===== src/rtl/hangman_pkg.sv =====
// Shared letter encoding and FSM state type for the hangman game-rule engine.
package hangman_pkg;
  localparam int                 LETTER_W    = 6;
  localparam logic [LETTER_W-1:0] LETTER_A   = 6'h0A;
  localparam logic [LETTER_W-1:0] LETTER_Z   = 6'h23;
  localparam int                 NUM_LETTERS = 26;

  typedef enum logic [2:0] {
    IDLE  = 3'd0,
    PLAY  = 3'd1,
    CHECK = 3'd2,
    WON   = 3'd3,
    LOST  = 3'd4
  } state_t;
endpackage


===== src/rtl/letter_match.sv =====
// Compares one guessed letter code against the four secret letters at once.
module letter_match
  import hangman_pkg::*;
(
  input  logic [LETTER_W-1:0] i_guess,
  input  logic [LETTER_W-1:0] i_letter1,
  input  logic [LETTER_W-1:0] i_letter2,
  input  logic [LETTER_W-1:0] i_letter3,
  input  logic [LETTER_W-1:0] i_letter4,
  output logic [3:0]          o_match,
  output logic                o_in_range
);
  always_comb begin
    o_match[0] = (i_guess == i_letter1);
    o_match[1] = (i_guess == i_letter2);
    o_match[2] = (i_guess == i_letter3);
    o_match[3] = (i_guess == i_letter4);
    o_in_range = (i_guess >= LETTER_A) && (i_guess <= LETTER_Z);
  end
endmodule


===== src/rtl/hangman_judge.sv =====
// Hangman rule engine: latches a secret word, scores one guess per handshake,
// tracks reveals/misses and reports win or loss.
module hangman_judge
  import hangman_pkg::*;
#(
  parameter int                  MAX_MISSES = 6,
  parameter logic [LETTER_W-1:0] BLANK      = 6'h3F
) (
  input  logic                clock,
  input  logic                reset,
  input  logic                new_game,
  input  logic [LETTER_W-1:0] letter1,
  input  logic [LETTER_W-1:0] letter2,
  input  logic [LETTER_W-1:0] letter3,
  input  logic [LETTER_W-1:0] letter4,
  input  logic                guess_valid,
  input  logic [LETTER_W-1:0] guess,
  output logic                guess_ready,
  output logic [3:0]          revealed,
  output logic [LETTER_W-1:0] shown1,
  output logic [LETTER_W-1:0] shown2,
  output logic [LETTER_W-1:0] shown3,
  output logic [LETTER_W-1:0] shown4,
  output logic [2:0]          misses,
  output logic                result_valid,
  output logic                hit,
  output logic                dup,
  output logic                bad,
  output logic                won,
  output logic                lost
);
  localparam logic [2:0] MISS_MAX = 3'(MAX_MISSES);

  state_t                    r_state;
  state_t                    w_state_next;
  logic [LETTER_W-1:0]       r_word [4];
  logic [LETTER_W-1:0]       r_guess;
  logic [NUM_LETTERS-1:0]    r_used;
  logic [3:0]                r_revealed;
  logic [2:0]                r_misses;
  logic                      r_result_valid;
  logic                      r_hit;
  logic                      r_dup;
  logic                      r_bad;

  logic [3:0]                w_match;
  logic                      w_in_range;
  logic [4:0]                w_index;
  logic [NUM_LETTERS-1:0]    w_used_bit;
  logic                      w_is_dup;
  logic                      w_is_hit;
  logic                      w_is_miss;
  logic [3:0]                w_revealed_next;
  logic [2:0]                w_misses_next;
  logic                      w_accept;

  letter_match u_letter_match (
    .i_guess    (r_guess),
    .i_letter1  (r_word[0]),
    .i_letter2  (r_word[1]),
    .i_letter3  (r_word[2]),
    .i_letter4  (r_word[3]),
    .o_match    (w_match),
    .o_in_range (w_in_range)
  );

  // Handshake: a guess transfers on a rising edge where guess_valid && guess_ready;
  // guess_ready is high only in PLAY, and new_game on the same edge drops the guess.
  assign w_accept = guess_valid && guess_ready && !new_game;

  always_comb begin
    w_index         = 5'(r_guess - LETTER_A);
    w_used_bit      = NUM_LETTERS'(1) << w_index;
    w_is_dup        = w_in_range && |(r_used & w_used_bit);
    w_is_hit        = w_in_range && !w_is_dup && |w_match;
    w_is_miss       = w_in_range && !w_is_dup && !(|w_match);
    w_revealed_next = w_is_hit ? (r_revealed | w_match) : r_revealed;
    w_misses_next   = (w_is_miss && r_misses != MISS_MAX) ? r_misses + 3'd1 : r_misses;
  end

  always_comb begin
    w_state_next = r_state;
    case (r_state)
      PLAY:  if (guess_valid) w_state_next = CHECK;
      CHECK: begin
        if (w_revealed_next == 4'b1111)    w_state_next = WON;
        else if (w_misses_next == MISS_MAX) w_state_next = LOST;
        else                                w_state_next = PLAY;
      end
      default: w_state_next = r_state;
    endcase
    if (new_game) w_state_next = PLAY;
  end

  always_ff @(posedge clock or posedge reset) begin
    if (reset) begin
      r_state        <= IDLE;
      for (int i = 0; i < 4; i++) r_word[i] <= '0;
      r_guess        <= '0;
      r_used         <= '0;
      r_revealed     <= '0;
      r_misses       <= '0;
      r_result_valid <= 1'b0;
      r_hit          <= 1'b0;
      r_dup          <= 1'b0;
      r_bad          <= 1'b0;
    end else begin
      r_state        <= w_state_next;
      r_result_valid <= 1'b0;
      r_hit          <= 1'b0;
      r_dup          <= 1'b0;
      r_bad          <= 1'b0;
      if (new_game) begin
        r_word[0]  <= letter1;
        r_word[1]  <= letter2;
        r_word[2]  <= letter3;
        r_word[3]  <= letter4;
        r_used     <= '0;
        r_revealed <= '0;
        r_misses   <= '0;
      end else begin
        if (w_accept) r_guess <= guess;
        if (r_state == CHECK) begin
          r_revealed     <= w_revealed_next;
          r_misses       <= w_misses_next;
          if (w_is_hit || w_is_miss) r_used <= r_used | w_used_bit;
          r_result_valid <= 1'b1;
          r_hit          <= w_is_hit;
          r_dup          <= w_is_dup;
          r_bad          <= !w_in_range;
        end
      end
    end
  end

  assign guess_ready  = (r_state == PLAY);
  assign won          = (r_state == WON);
  assign lost         = (r_state == LOST);
  assign revealed     = r_revealed;
  assign misses       = r_misses;
  assign result_valid = r_result_valid;
  assign hit          = r_hit;
  assign dup          = r_dup;
  assign bad          = r_bad;
  assign shown1       = r_revealed[0] ? r_word[0] : BLANK;
  assign shown2       = r_revealed[1] ? r_word[1] : BLANK;
  assign shown3       = r_revealed[2] ? r_word[2] : BLANK;
  assign shown4       = r_revealed[3] ? r_word[3] : BLANK;
endmodule


===== config.mk =====
export PLATFORM = asap7
export DESIGN_NAME = hangman_judge
export DESIGN_NICKNAME = d
export VERILOG_FILES = /design/src/rtl/hangman_pkg.sv /design/src/rtl/letter_match.sv /design/src/rtl/hangman_judge.sv
export SDC_FILE = /design/constraint.sdc
export NUM_CORES = 1
export LEC_CHECK = 0
export BUFFER_PORTS_ARGS = -buffer_cell BUFx4_ASAP7_75t_R
export CORE_MARGIN = 3
export CORE_UTILIZATION = 45
export CORNER = TC
export CTS_BUF_LIST = BUFx4_ASAP7_75t_R
export DETAILED_ROUTE_END_ITERATION = 12
export PLACE_DENSITY = 0.67
export SYNTH_ARGS = -nofsm -noshare
export SYNTH_HDL_FRONTEND = slang
export SYNTH_HIERARCHICAL = 1
export SYNTH_MINIMUM_KEEP_SIZE = 0
export SYNTH_SLANG_ARGS = --single-unit
export TNS_END_PERCENT = 100

===== constraint.sdc =====
# times in ps, capacitances in fF
create_clock -name clock -period 1294 [get_ports clock]
set_input_delay 258.8 -clock clock [delete_from_list [all_inputs] [get_ports clock]]
set_output_delay 258.8 -clock clock [all_outputs]
set_load 1 [all_outputs]

* After elaboration in Yosys (flattened, before gate mapping)
Index checks and enable logic that the tools add are counted.
** Operators by class
- Order comparisons :: 2
- Multiplexer cells :: 26
- Bitwise logic cells :: 4
- Shift operators :: 1
- Equality and inequality tests :: 12
- Reduce and logical (&&, ||, !) cells :: 21
- $add $sub $neg :: 2
** Operators by type and width (count)
- 2-to-1 mux 26 bit :: 3
- bitwise AND 26 bit :: 1
- OR 26 bit :: 1
- OR reduction 26 bit :: 1
- << shifter 1 x 5 -> 26 bit (first input constant) :: 1
- equality test 6 bit :: 4
- 2-to-1 mux 6 bit :: 4
- 2-to-1 mux 3 bit :: 7
- 2-to-1 mux 4 bit :: 3
- logical AND 1 bit :: 8
- 2-to-1 mux 1 bit :: 8
- equality test 3 x 2 -> 1 bit (second input constant) :: 2
- equality test 3 bit (second input constant) :: 2
- >= comparator 6 x 4 -> 1 bit (second input constant) :: 1
- <= comparator 6 bit (second input constant) :: 1
- != test 3 bit (second input constant) :: 2
- case mux 3 bit (2 select lines) :: 1
- AND reduction 2 bit :: 3
- subtractor 5 x 4 -> 5 bit (second input constant) :: 1
- equality test 4 bit (second input constant) :: 1
- zero test 1 bit :: 4
- OR 4 bit :: 1
- nonzero test 2 bit :: 2
- OR reduction 4 bit :: 1
- other kinds (5) :: 5
** Storage, ports and cells
- Input port bits :: 34
- Register bits :: 70
- Output and inout bits :: 38
- Word-level logic and storage cells :: 81

* Longest topological paths before layout
Gate-level depths: netlist of run 1.
- Depth in word-level cells :: 15
- Gate-level depth with buffers :: 13

* Hierarchy
Netlist of run 1, hierarchy kept.
** By module, submodules not included
- hangman_judge :: seq. area each 26.536 µm², cells an instance 412, times used 1, area each 58.932 µm²
- letter_match :: seq. area each 0.000 µm², cells an instance 40, times used 1, area each 5.686 µm²

* Worst setup path before layout of run 1
OpenSTA, ideal clock, no wires.
- Kind :: input -> register
- Start point :: in new_game
- End point :: reg r_guess[5]
- Slack :: 859.1 ps
- Stages on the path :: 6
- Setup time :: 18.9 ps
- Data required time :: 1275.1 ps
- Buffers on the path :: 3
- Data arrival time :: 416.0 ps
- Path through :: BUFx2 > OR5x1 > BUFx2 > BUFx2 > NAND2x1 > OA21x2
** On the way
- Word-level cells in the longest chain between the ends :: 3
** Ends and longest elaborated chain
- start, declared :: line hangman_judge.sv:11 : input logic new_game,
- zero test 1 bit :: line hangman_judge.sv:69 : assign w_accept = guess_valid && guess_ready && !new_game;
- logical AND 1 bit :: line hangman_judge.sv:69
- AND reduction 2 bit (no line) (*)
- end signal, assigned :: line hangman_judge.sv:122 : if (w_accept) r_guess <= guess;
- end, declared :: line hangman_judge.sv:37 : logic [LETTER_W-1:0] r_guess;
Mark *: on every way between the ends. The rest lies on a longest branch, timed or not.
A chain may end at the register's enable or synchronous reset.

* Worst setup path in the final report of run 1
- Start point :: reg r_guess[3]
- End point :: reg r_misses[2] (netlist: misses[2])
** RTL lines
- equality test 6 bit :: line letter_match.sv:14 : o_match[0] = (i_guess == i_letter1);
- via w_match[0] :: line hangman_judge.sv:46 : logic [3:0] w_match;
- OR reduction 4 bit :: line hangman_judge.sv:76 : w_is_miss = w_in_range && !w_is_dup && !(|w_match);
- zero test 1 bit :: line hangman_judge.sv:76
- logical AND 1 bit :: line hangman_judge.sv:76
- logical AND 1 bit :: line hangman_judge.sv:78 : w_misses_next = (w_is_miss && r_misses != MISS_MAX) ? r_misses + 3'd1 : r_misses;
- 2-to-1 mux 3 bit :: line hangman_judge.sv:78
- 2-to-1 mux 3 bit :: line hangman_judge.sv:123 : if (r_state == CHECK) begin
- 2-to-1 mux 3 bit :: line hangman_judge.sv:113 : if (new_game) begin
- end signal, assigned :: line hangman_judge.sv:125 : r_misses <= w_misses_next;
- end, declared :: line hangman_judge.sv:40 : logic [2:0] r_misses;
The timed path passes the listed nets, and every way through them passes these cells. The select of a mux whose other input is x is not followed.

==> impl.org, run 1 <==
** Floorplan
- Row generation in the floorplan step produced 43 rows.
- Die span in x :: 18.0 µm
- Area of the core :: 139 µm²
- Number of ports placed on the die boundary :: 72
- Die Ht :: 18.0 µm
- Die outline area :: 323 µm²
- The initial utilization of the core area, before any placement, comes to 0.466.

** Power
- For this design the ratio of total power to cell area is 2290 nW/µm².
- Peak supply drop :: 0.00130 V
- Power Total :: 0.174 mW
- Summed over all cells, the static leakage comes to 57.2 nW.

** Worst setup path
- STA puts the critical path data arrival time at 589 ps.
- The endpoint identified for the worst register-to-register timing path is misses[2].
- The slowest stage of the critical path belongs to the cell DFFASRHQNx1_ASAP7_75t_R.
- Slack of the worst reg-to-reg path :: 749 ps
- The worst register-to-register path begins at r_guess[3].
- Nature of the critical path endpoint :: register
- CP max FO :: 24
- For this run, the slowest stage of the critical path takes 132 ps.
- Series of cell instances along the critical path :: INVx1 -> XOR2x2 -> AOI221x1 -> AND4x2 -> OR4x1 -> NOR2x1 -> AND5x1 -> AND3x1 -> AND4x1 -> XNOR2x1 -> AND2x2
- Data on the critical path is required at its endpoint by 1338 ps.
- The worst setup path is launched from a register.
- Cell depth of the worst flop-to-flop path :: 11
- Classification of the worst setup path :: reg2reg

** Timing
- Setup repair after global routing left no endpoint under its margin.
- Minimum clock period :: 545 ps
- Final count of pins violating max slew :: 0
- For the pin with the worst max-slew slack, the measured transition is 257 ps.
- Setup violations remaining at the end of the flow were counted as 0.
- Between clock sinks in the finished design, the worst skew comes to 4.54 ps.
- Final worst slack :: 749 ps
- Summed over all failing endpoints, the final setup total negative slack is 0 ps.
- Number of failing hold endpoints at the final stage :: 0
- In this run the tightest slew margin relative to its limit is 0.198.
- Achievable Freq :: 1.84 GHz
- Period Utilization, post-route :: 0.421

** Route
- Iteration-0 DRC Markers :: 113
- Using the TritonRoute via totals, the vias-per-cell ratio works out to 6.73.
- Post-route ant nets :: 0
- Across all layers, the routed design uses 4468 vias.
- DR DRC count :: 0
- After detailed routing, the total wire length is 1390 µm.
- Router iterations before antenna repair :: 4
- Dividing the detail-routed wire length by the instance count gives 2.09 µm.

** Placement
- Routability-driven placement finished with a final weighted congestion of 0.549.
- Before CTS, the worst setup slack after placement is 728 ps.
- Placement-stage cell area :: 74.6 µm²
- DP HPWL :: 1050 µm
- During placement, the flow inserted port buffers numbering 71.

** Hold path
- Capture endpoint of the worst hold path :: r_used[24]
- Along the worst hold path, the cell count comes to 1.
- Type of the most critical hold path :: reg2reg
- Origin of the worst min-delay path :: r_used[24]

** Clock network
- Later-pin clock latency in the skew report :: 63 ps
- H-tree lvl count :: 3
- In this run, CTS created clock tree buffers numbering 9.
- Number of buffers inserted by post-CTS setup repair :: 0
- Number of gates given a new drive strength after cts :: 0
- Clock root buffer :: BUFx4_ASAP7_75t_R
- Clock tree synthesis found a total of 70 sinks.
- Buffers inserted to repair hold after CTS numbered 0.
- TritonCTS built the clock tree.
- Clock-pin slew of the registers on the worst-case setup and hold paths :: 21 ps
- The longest clock path from root to sink contains 2 buffers.

** Layout
- Counting the fill cells in the layout gives 768.
- The multi-input combinational cells in the finished layout cover a total of 32.7 µm².
- The repair_antennas step left the layout with diodes totalling 0.
- Post-route cell area :: 75.8 µm²
- Commonest non-fill, non-tap cells in the layout :: 80 x BUFx4_ASAP7_75t_R, 70 x DFFASRHQNx1_ASAP7_75t_R, 70 x TIEHIx1_ASAP7_75t_R, 62 x NAND2x1_ASAP7_75t_R, 50 x INVx1_ASAP7_75t_R
- Number of nets in the finished design :: 610
- The library cell used most frequently in the layout, excluding fill and tap cells, is BUFx4_ASAP7_75t_R.
- Share of final-layout standard cells stronger than drive strength 1 :: 0.332
- Growth of design area from synthesis to finish :: 17.3%
- Registers take 26.5 µm².

** Synthesis
- The cell count after synthesis came out at 452.
- Synth Warn # :: 33
- Register bit count reported by yosys :: 70
- Combined area of all synthesized cells :: 64.6 µm²
- Distinct cells, synth :: 41
- After synthesis, the mean cell area works out to 0.143 µm².
- Seq/Total Area, Yosys :: 0.411

** GRT
- In the global route stage, overall resource usage came out at 0.0526.
- Wire length of the first global-routing pass :: 2190 µm
- The number of global-route vias before repair was 4081.
- Global routing finished with a remaining overflow of 0.
- Entering global routing, the biggest net connects 71 pins.

** Outcome
- Result of the run :: finished clean

** Run
- Max-capacitance violation count :: 0
## report_power, final
| group | switching, mW | leakage, nW | total, mW | internal, mW |
|---|---|---|---|---|
| combinational | 0.0436 | 44.6 | 0.0764 | 0.0328 |
| sequential | 0.0131 | 11.3 | 0.0632 | 0.0501 |
| clock | 0.0210 | 1.28 | 0.0343 | 0.0133 |
## worst max-delay path, delay by kind of cell, from the launching register on
family	cells	cell delay, ps
compound gates	1	12
simple gates	7	229
flops	1	132
xor+xnor	2	75
buf+inv	1	76
## state kept, by name (all words and copies together), names as in the netlist
| signal | cells |
|---|---|
| r_state | 3 |
| bad | 1 |
| revealed | 4 |
| r_guess | 6 |
| hit | 1 |
| misses | 3 |
| result_valid | 1 |
| r_used | 26 |
| dup | 1 |
| r_word | 24 |
## cells in the mapped netlist
library cell	n	share of area
OR4x1_ASAP7_75t_R	7	0.011
AO21x1_ASAP7_75t_R	5	0.0068
OR2x2_ASAP7_75t_R	7	0.0095
AND3x2_ASAP7_75t_R	3	0.0047
AO32x1_ASAP7_75t_R	1	0.0018
BUFx6f_ASAP7_75t_R	10	0.023
BUFx3_ASAP7_75t_R	4	0.0054
TIEHIx1_ASAP7_75t_R	1	0.00068
AND2x2_ASAP7_75t_R	9	0.012
XOR2x2_ASAP7_75t_R	1	0.0025
OR5x1_ASAP7_75t_R	6	0.011
AO31x2_ASAP7_75t_R	4	0.014
AND4x2_ASAP7_75t_R	8	0.014
OA21x2_ASAP7_75t_R	40	0.063
XNOR2x2_ASAP7_75t_R	16	0.040
NAND2x1_ASAP7_75t_R	62	0.084
OAI22x1_ASAP7_75t_R	2	0.0045
AND3x1_ASAP7_75t_R	8	0.011
NOR3x2_ASAP7_75t_R	1	0.0045
AOI21x1_ASAP7_75t_R	31	0.056
AND4x1_ASAP7_75t_R	8	0.013
AND5x1_ASAP7_75t_R	8	0.014
XNOR2x1_ASAP7_75t_R	9	0.024
NOR2x1_ASAP7_75t_R	8	0.011
AOI22x1_ASAP7_75t_R	1	0.0023
BUFx4f_ASAP7_75t_R	1	0.0018
NAND3x2_ASAP7_75t_R	1	0.0045
OR4x2_ASAP7_75t_R	4	0.0072
AOI221x1_ASAP7_75t_R	1	0.0032
INVx2_ASAP7_75t_R	4	0.0036
AO211x2_ASAP7_75t_R	1	0.0036
AO22x1_ASAP7_75t_R	1	0.0020
INVx1_ASAP7_75t_R	52	0.035
DFFASRHQNx1_ASAP7_75t_R	70	0.41
OA221x2_ASAP7_75t_R	1	0.0036
OA22x2_ASAP7_75t_R	2	0.0045
AOI211x1_ASAP7_75t_R	1	0.0027
BUFx2_ASAP7_75t_R	13	0.015
OA211x2_ASAP7_75t_R	3	0.0054
OAI21x1_ASAP7_75t_R	7	0.013
OR3x1_ASAP7_75t_R	30	0.041
## area by class of cell
| cell class | count | area share |
|---|---|---|
| sequential | 70 | 0.350 |
| timing repair buffer | 72 | 0.0968 |
| tap | 86 | 0.0331 |
| multi-input combinational | 297 | 0.431 |
| clock buffer | 9 | 0.0121 |
| clock inverter | 4 | 0.00308 |
| tie | 70 | 0.0404 |
| inverter | 56 | 0.0335 |
## metrics by stage
stage	util	instances	hold slack [ps]
after floorplan	-	521	55.0
after global placement	0.539	651	57.7
after detailed placement	0.539	651	57.8
after CTS	0.547	664	57.3
after global routing	0.547	664	57.3
final	0.547	664	56.7
## cell families after synthesis
family / share of synthesized area
buf+inv: 0.0833
xor+xnor: 0.0666
other cells: 0.000677
flops: 0.411
compound gates: 0.187
simple gates: 0.252
## routing by layer
layer  wire, µm  vias to the layer above  global-route usage
M1            -                     1694                   -
M2          522                     2504               0.111
M3          646                      223              0.0973
M4          151                       47              0.0270
M5           67                        0              0.0229
M6            0                        0                   0
M7            0                        -                   0
## worst max-delay path by stage
stage | endpoint | start
finish | misses[2] | r_guess[3]
global route | misses[2] | r_guess[3]
CTS | misses[2] | r_guess[3]
detailed placement | hit | new_game
global placement | hit | new_game
floorplan | bad | reset
Note: power is estimated with default switching activity, not from simulation.
==> run 2: changes to the inputs <==
--- a/config.mk
+++ b/config.mk
@@ -11,7 +11,7 @@
 export CORNER = TC
 export CTS_BUF_LIST = BUFx4_ASAP7_75t_R
 export DETAILED_ROUTE_END_ITERATION = 12
-export PLACE_DENSITY = 0.67
+export PLACE_DENSITY = 0.69
 export SYNTH_ARGS = -nofsm -noshare
 export SYNTH_HDL_FRONTEND = slang
 export SYNTH_HIERARCHICAL = 1
==> constraint.sdc (replaced) <==
# times in ps, capacitances in fF
create_clock -name clock -period 440 [get_ports clock]
set_input_delay 88 -clock clock [delete_from_list [all_inputs] [get_ports clock]]
set_output_delay 88 -clock clock [all_outputs]
set_load 1 [all_outputs]
==> impl.org, run 2 (synthesized netlist as in run 1, its figures left out) <==
** Power
- The total power divided by cell area came to 6980 nW/µm² (+200%).
- Switching pwr :: 0.233 mW (+200%)
- The proportion of power drawn by flip-flops and latches is 0.298 (-0.066).
- Power Total :: 0.540 mW (+210%)
- Internal cell power :: 0.307 mW (+220%)
- Part of the total power dissipated in combinational logic :: 0.485 (+0.046)
- Leakage power :: 59.2 nW (+3.5%)
- Switching share of power :: 0.432 (-0.0146)
- Peak supply drop :: 0.00235 V (+81%)
- The clock network power share came to 0.217 (+0.020).

** Route
- Vias/cell :: 6.64 (-1.3%)
- The total iterations of the first detailed-routing run was 4 (unchanged).
- The via count is 4504 (+0.81%).
- The remaining antenna violation count after routing is 0 (unchanged).
- The detail-routed net length per standard cell came to 2.03 µm (-3.0%).
- Iteration-0 DRC Markers :: 177 (+57%)
- DR DRC count :: 0 (unchanged)
- Total wire length :: 1380 µm (-0.94%)

** Clock network
- The number of setup buffers added after CTS is 0 (unchanged).
- Clock root buffer :: BUFx4_ASAP7_75t_R
- The post-CTS resize count came to 0 (unchanged).
- The source-to-sink clock delay at the later pin of the worst-skew pair is 64 ps (about the same).
- The maximum count of clock buffers along a single path came to 2 (unchanged).
- The total clock buffers created by CTS is 9 (unchanged).
- CTS tree :: done
- The number of clock sinks is 70 (unchanged).
- H-tree lvl count :: 3 (unchanged)
- The CTS clock-pin slew for the worst setup and hold paths came to 23 ps (+2 ps).
- The number of buffers inserted for hold repair after clock tree synthesis came to 0 (unchanged).

** Hold path
- The worst hold path begins at letter1[5].
- The worst hold path terminates at r_word[23].
- Instance count along the most critical hold path :: 2 (+1)
- In this run the worst hold path is classified as in2reg.

** GRT
- GRT Residual Overflow :: 0 (unchanged)
- Maximum number of pins on one net before global-route repair :: 50 (-30%)
- GRT Util Overall :: 0.0523 (-0.000234)
- The wire length of the first global-routing pass is 2160 µm (-1.2%).
- Vias in the first global route :: 4157 (+1.9%)

** Layout
- Compared with the post-synthesis result, the final layout area differs by 19.6%.
- The utilization of the core after routing came to 0.558 (+0.0109).
- The final layout net count is 621 (+1.8%).
- Top reg by flops :: r_used
- The proportion of layout cells with a drive suffix above 1 is 0.348 (+0.0158).
- The antenna cell count was 0 (unchanged).
- The largest registers in the layout are r_used (26), r_word (24), r_guess (6).
- Most common cell after layout, fill and taps aside :: BUFx4_ASAP7_75t_R
- In the layout the commonest cells are 83 x BUFx4_ASAP7_75t_R, 70 x DFFASRHQNx1_ASAP7_75t_R, 70 x TIEHIx1_ASAP7_75t_R, 62 x NAND2x1_ASAP7_75t_R, 50 x INVx1_ASAP7_75t_R.
- Number of flip-flops in the largest register :: 26 (unchanged)

** Worst setup path
- Cell depth of the worst flop-to-flop path :: 11 (unchanged)
- Kind of start point of the critical path :: register
- The worst register-to-register path ends at misses[2].
- Nature of the critical path endpoint :: register
- The signal arrival time at the worst endpoint is 475 ps (-115 ps).
- CP max FO :: 13 (-46%)
- The setup slack of the worst register-to-register path is 12 ps (-737 ps).
- Worst flop-to-flop path startpoint :: r_guess[0]
- The critical path is of the reg2reg type.
- Req. time, crit path :: 487 ps (-851 ps)
- The critical path starts at r_guess[0].

** Timing
- Period Utilization, post-route :: 0.972 (+0.551)
- Total negative setup slack :: 0 ps (unchanged)
- The final count of pins violating max slew came to 0 (unchanged).
- The final count of negative-setup-slack endpoints was 0 (unchanged).
- The maximum clock rate was 2.34 GHz (+27%).
- Slew at the pin with the worst max-slew slack :: 148 ps (-108 ps)
- Unrepaired setup endpoints after global routing :: no
- The number of hold violations in the final report was 0 (unchanged).
- The minimum hold slack is 50.9 ps (-5.83 ps).
- Headroom to the max-slew limit :: 0.537 (+0.339)
- The worst clock skew on the final layout is 4.59 ps (+0.0500 ps).
- The final critical-path required period is 428 ps (-117 ps).

** Run
- The number of max-cap violations came to 0 (unchanged).

** Placement
- Placer's final routability congestion estimate :: 0.553 (+0.67%)
- DP HPWL :: 1080 µm (+2.5%)
- Number of port buffers :: 71 (unchanged)

** Floorplan
- The cell row count was 43 (unchanged).
- Die span in x :: 18.0 µm (unchanged)
- The die footprint was 323 µm² (unchanged).
- The standard cell core area was 139 µm² (unchanged).
- Die Ht :: 18.0 µm (unchanged)
- Number of ports placed on the die boundary :: 72 (unchanged)
- The starting density of the core was 0.466 (unchanged).

** Outcome
- The run finished with clean final reports.
run 2: final cells by class:
type                       instances  area, µm²
inverter                          56       2.55
fill                             753       61.3
clock inverter                     4      0.292
tie                               70       3.06
multi-input combinational        297       32.7
timing repair buffer              83       8.47
sequential                        70       26.5
tap                               86       2.51
clock buffer                      12       1.22
run 2: metrics by stage:
stage,instances,cell area [µm²],setup slack (ps)
final,678,77.3,12.4
after global routing,678,77.3,2.44
after CTS,678,77.3,11.3
after detailed placement,662,75.8,16.7
after global placement,662,75.8,22.5
after floorplan,521,67.6,11.4
run 2: critical path, stage by stage (launching register included):
cell	delay (ps)
DFFASRHQNx1_ASAP7_75t_R	71
INVx3_ASAP7_75t_R	31
XNOR2x2_ASAP7_75t_R	42
AND4x1_ASAP7_75t_R	17
AND3x2_ASAP7_75t_R	19
OR4x1_ASAP7_75t_R	45
NOR2x1_ASAP7_75t_R	12
AND5x1_ASAP7_75t_R	41
AND3x1_ASAP7_75t_R	41
AND4x1_ASAP7_75t_R	40
XNOR2x1_ASAP7_75t_R	23
AND2x2_ASAP7_75t_R	23
run 2: worst max-delay path by stage:
stage | end
global placement | misses[2]
finish | misses[2]
global route | misses[2]
detailed placement | misses[2]
CTS | misses[2]
floorplan | misses[2]
run 2: power by group through the flow:
stage | Sequential [mW] | Clock [mW] | Combinational [mW]
floorplan | 0.164 | 0 | 0.241
global placement | 0.164 | 0 | 0.260
detailed placement | 0.165 | 0 | 0.261
CTS | 0.160 | 0.119 | 0.261
global route | 0.162 | 0.126 | 0.274
finish | 0.161 | 0.117 | 0.262
run 2: routing by layer:
layer	wire (µm)	up-vias	GRT usage
M1	-	1720	-
M5	64	0	0.0238
M2	512	2468	0.112
M6	0	0	0
M3	626	264	0.0952
M4	171	52	0.0273
M7	0	-	0
==> run 3: changes to the inputs <==
==> constraint.sdc (replaced) <==
# times in ps, capacitances in fF
create_clock -name clock -period 440 [get_ports clock]
set_input_delay 44 -clock clock [delete_from_list [all_inputs] [get_ports clock]]
set_output_delay 44 -clock clock [all_outputs]
set_load 1 [all_outputs]
==> impl.org, run 3 (synthesized netlist as in run 1, its figures left out) <==
** Worst setup path
- The biggest cell delay along the critical path came to 70 ps (about the same).
- Slack of the worst reg-to-reg path :: 18 ps (+6 ps)
- Cell repeated most along the worst path :: AND4x1_ASAP7_75t_R
- Cell depth of the worst flop-to-flop path :: 11 (unchanged)
- The worst register-to-register path begins at r_guess[0].
- In this run the critical register-to-register path is captured at misses[2].
- Series of cell instances along the critical path :: INVx3 -> XNOR2x2 -> AND4x1 -> AND3x2 -> OR4x1 -> NOR2x1 -> AND5x1 -> AND3x1 -> AND4x1 -> XNOR2x1 -> AND2x2
- Nature of the critical path endpoint :: register
- STA classifies the critical path startpoint as a register.
- Req. time, crit path :: 486 ps (about the same)
- Cell with the largest stage delay on the worst path :: DFFASRHQNx1_ASAP7_75t_R
- Data arrival time of the critical path :: 468 ps (-7 ps)
- Classification of the worst setup path :: reg2reg
- The worst-path maximum fanout came to 13 (unchanged).
- Worst path buffer plus inverter count :: 1 (unchanged)
- Grouping stages by cell kind, the critical path spends the most delay in simple AND/OR/NAND/NOR gates.

** Route
- Routed wire length on M4 :: 176 µm (+2.9%)
- Iteration-0 DRC Markers :: 118 (-33%)
- The average vias per placed instance was 6.56 (-1.3%).
- DR DRC count :: 0 (unchanged)
- Routed length on M2 :: 503 µm (-1.8%)
- The remaining antenna violation count after routing is 0 (unchanged).
- Total length of routed M3 wires :: 627 µm (+0.16%)
- Router iterations before antenna repair :: 4 (unchanged)
- Avg WL per Cell :: 2.01 µm (-0.94%)
- The via count came to 4440 (-1.4%).
- Total wire length :: 1360 µm (-1.1%)

** Layout
- The post-route cell area came to 77.1 µm² (-0.21%).
- Number of nets in the finished design :: 620 (-0.16%)
- Commonest non-fill, non-tap cells in the layout :: 83 x BUFx4_ASAP7_75t_R, 70 x DFFASRHQNx1_ASAP7_75t_R, 70 x TIEHIx1_ASAP7_75t_R, 62 x NAND2x1_ASAP7_75t_R, 50 x INVx1_ASAP7_75t_R
- The library cell used most frequently in the layout, excluding fill and tap cells, is BUFx4_ASAP7_75t_R.
- From synthesis to final layout, the design area changed by 19.4%.
- Counting flops per register, the top entry is r_used.
- In the final layout, the registers with the most flip-flops are r_used (26), r_word (24), r_guess (6).
- The flip-flop count of the largest register, all copies and words added is 26 (unchanged).
- The proportion of layout cells with a drive suffix above 1 came to 0.347 (-0.00110).
- Antenna diode count :: 0 (unchanged)

** Timing
- Slew at the pin with the worst max-slew slack :: 215 ps (+66.8 ps)
- Total negative setup slack :: 0 ps (unchanged)
- The worst clock skew on the final layout came to 4.62 ps (+0.0280 ps).
- Fin Hold WS :: 7.57 ps (-43.3 ps)
- The final critical-path required period was 422 ps (-5.75 ps).
- Unrepaired setup endpoints after global routing :: no
- Final setup viols :: 0 (unchanged)
- Final count of pins violating max slew :: 0 (unchanged)
- Number of failing hold endpoints at the final stage :: 0 (unchanged)
- The worst max-slew margin expressed relative to the limit was 0.328 (-0.209).
- Achievable Freq :: 2.37 GHz (+1.4%)
- Period Utilization, post-route :: 0.959 (-0.0131)

** GRT
- Maximum number of pins on one net before global-route repair :: 71 (+42%)
- Wire length of the first global-routing pass :: 2140 µm (-1.1%)
- GRT Residual Overflow :: 0 (unchanged)
- GRT Util Overall :: 0.0515 (-0.000828)
- The number of global-route vias before repair is 4020 (-3.3%).

** Placement
- Placer's final routability congestion estimate :: 0.549 (-0.72%)
- Number of port buffers :: 71 (unchanged)
- DP HPWL :: 1070 µm (-1.2%)
- The total placed instance area was 75.6 µm² (-0.19%).

** Floorplan
- Die Ht :: 18.0 µm (unchanged)
- The die footprint was 323 µm² (unchanged).
- Effective utilization at floorplan :: 0.466 (unchanged)
- The die width is 18.0 µm (unchanged).
- The standard cell core area came to 139 µm² (unchanged).
- Number of ports placed on the die boundary :: 72 (unchanged)
- The cell row count was 43 (unchanged).

** Power
- PwrDens :: 6940 nW/µm² (-0.53%)
- Leakage power :: 58.9 nW (-0.40%)
- Power Total :: 0.536 mW (-0.74%)
- The maximum VDD drop was 0.00292 V (+24%).

** Hold path
- The startpoint identified for the worst hold timing path is letter4[4].
- Type of the most critical hold path :: in2reg
- Instance count along the most critical hold path :: 2 (unchanged)
- The path with the worst hold slack has its endpoint at r_word[4].

** Clock network
- TritonCTS built the clock tree.
- The source-to-sink clock delay at the later pin of the worst-skew pair came to 63 ps (about the same).
- The number of clock sinks was 70 (unchanged).
- The number of buffers inserted for hold repair after clock tree synthesis came to 0 (unchanged).
- Inserted Clock Buffers :: 9 (unchanged)
- H-tree lvl count :: 3 (unchanged)
- Maximum clock path buffer count :: 2 (unchanged)
- Clock root buffer :: BUFx4_ASAP7_75t_R
- The CTS clock-pin slew for the worst setup and hold paths is 23 ps (about the same).

** Run
- The number of max-cap violations was 0 (unchanged).

** Outcome
- Result of the run :: finished clean
-- run 3: area by class of cell --
| class | instances | area (µm²) |
|---|---|---|
| clock buffers | 12 | 1.22 |
| clock inverters | 4 | 0.277 |
| fillers | 752 | 61.4 |
| inverters | 56 | 2.55 |
| multi-input cells | 297 | 32.7 |
| flip-flops and latches | 70 | 26.5 |
| well taps | 86 | 2.51 |
| tie cells | 70 | 3.06 |
| repair buffers | 82 | 8.33 |
-- run 3: per-stage QoR --
step / utilization / cells / worst slack [ps]
after floorplan: - / 521 / 11.4
after global placement: 0.546 / 661 / 21.5
after detailed placement: 0.546 / 661 / 17.6
after CTS: 0.557 / 677 / 13.4
after global routing: 0.557 / 677 / 4.93
final: 0.557 / 677 / 18.2
-- run 3: what timing repair did --
| item | CTS | global route |
|---|---|---|
| setup buffers | 0 | 0 |
| gates resized for setup | 0 | 1 |
| setup endpoints to repair | 0 | 1 |
-- run 3: where the power goes --
group | total, mW | switching, mW | internal [mW] | leakage [nW]
combinational | 0.260 | 0.154 | 0.106 | 45.9
clock | 0.115 | 0.0636 | 0.0517 | 1.71
sequential | 0.161 | 0.0132 | 0.147 | 11.3
total | 0.536 | 0.230 | 0.305 | 58.9
-- run 3: worst max path at each step --
stage                           end  startpoint  cells past startpoint  slack [ps]
after floorplan           misses[2]  r_guess[3]                     12          11
after global placement    misses[2]  r_guess[0]                     11          22
after detailed placement  misses[2]  r_guess[0]                     11          18
after CTS                 misses[2]  r_guess[0]                     11          13
after global routing      misses[2]  r_guess[0]                     11           5
final                     misses[2]  r_guess[0]                     11          18
-- run 3: routing by layer --
| metal | vias up | part of all wire | global-route usage |
|---|---|---|---|
| M1 | 1718 | - | - |
| M2 | 2413 | 0.37 | 0.112 |
| M3 | 259 | 0.46 | 0.0947 |
| M4 | 50 | 0.13 | 0.0271 |
| M5 | 0 | 0.039 | 0.0197 |
| M6 | 0 | 0 | 0 |
| M7 | - | 0 | 0 |
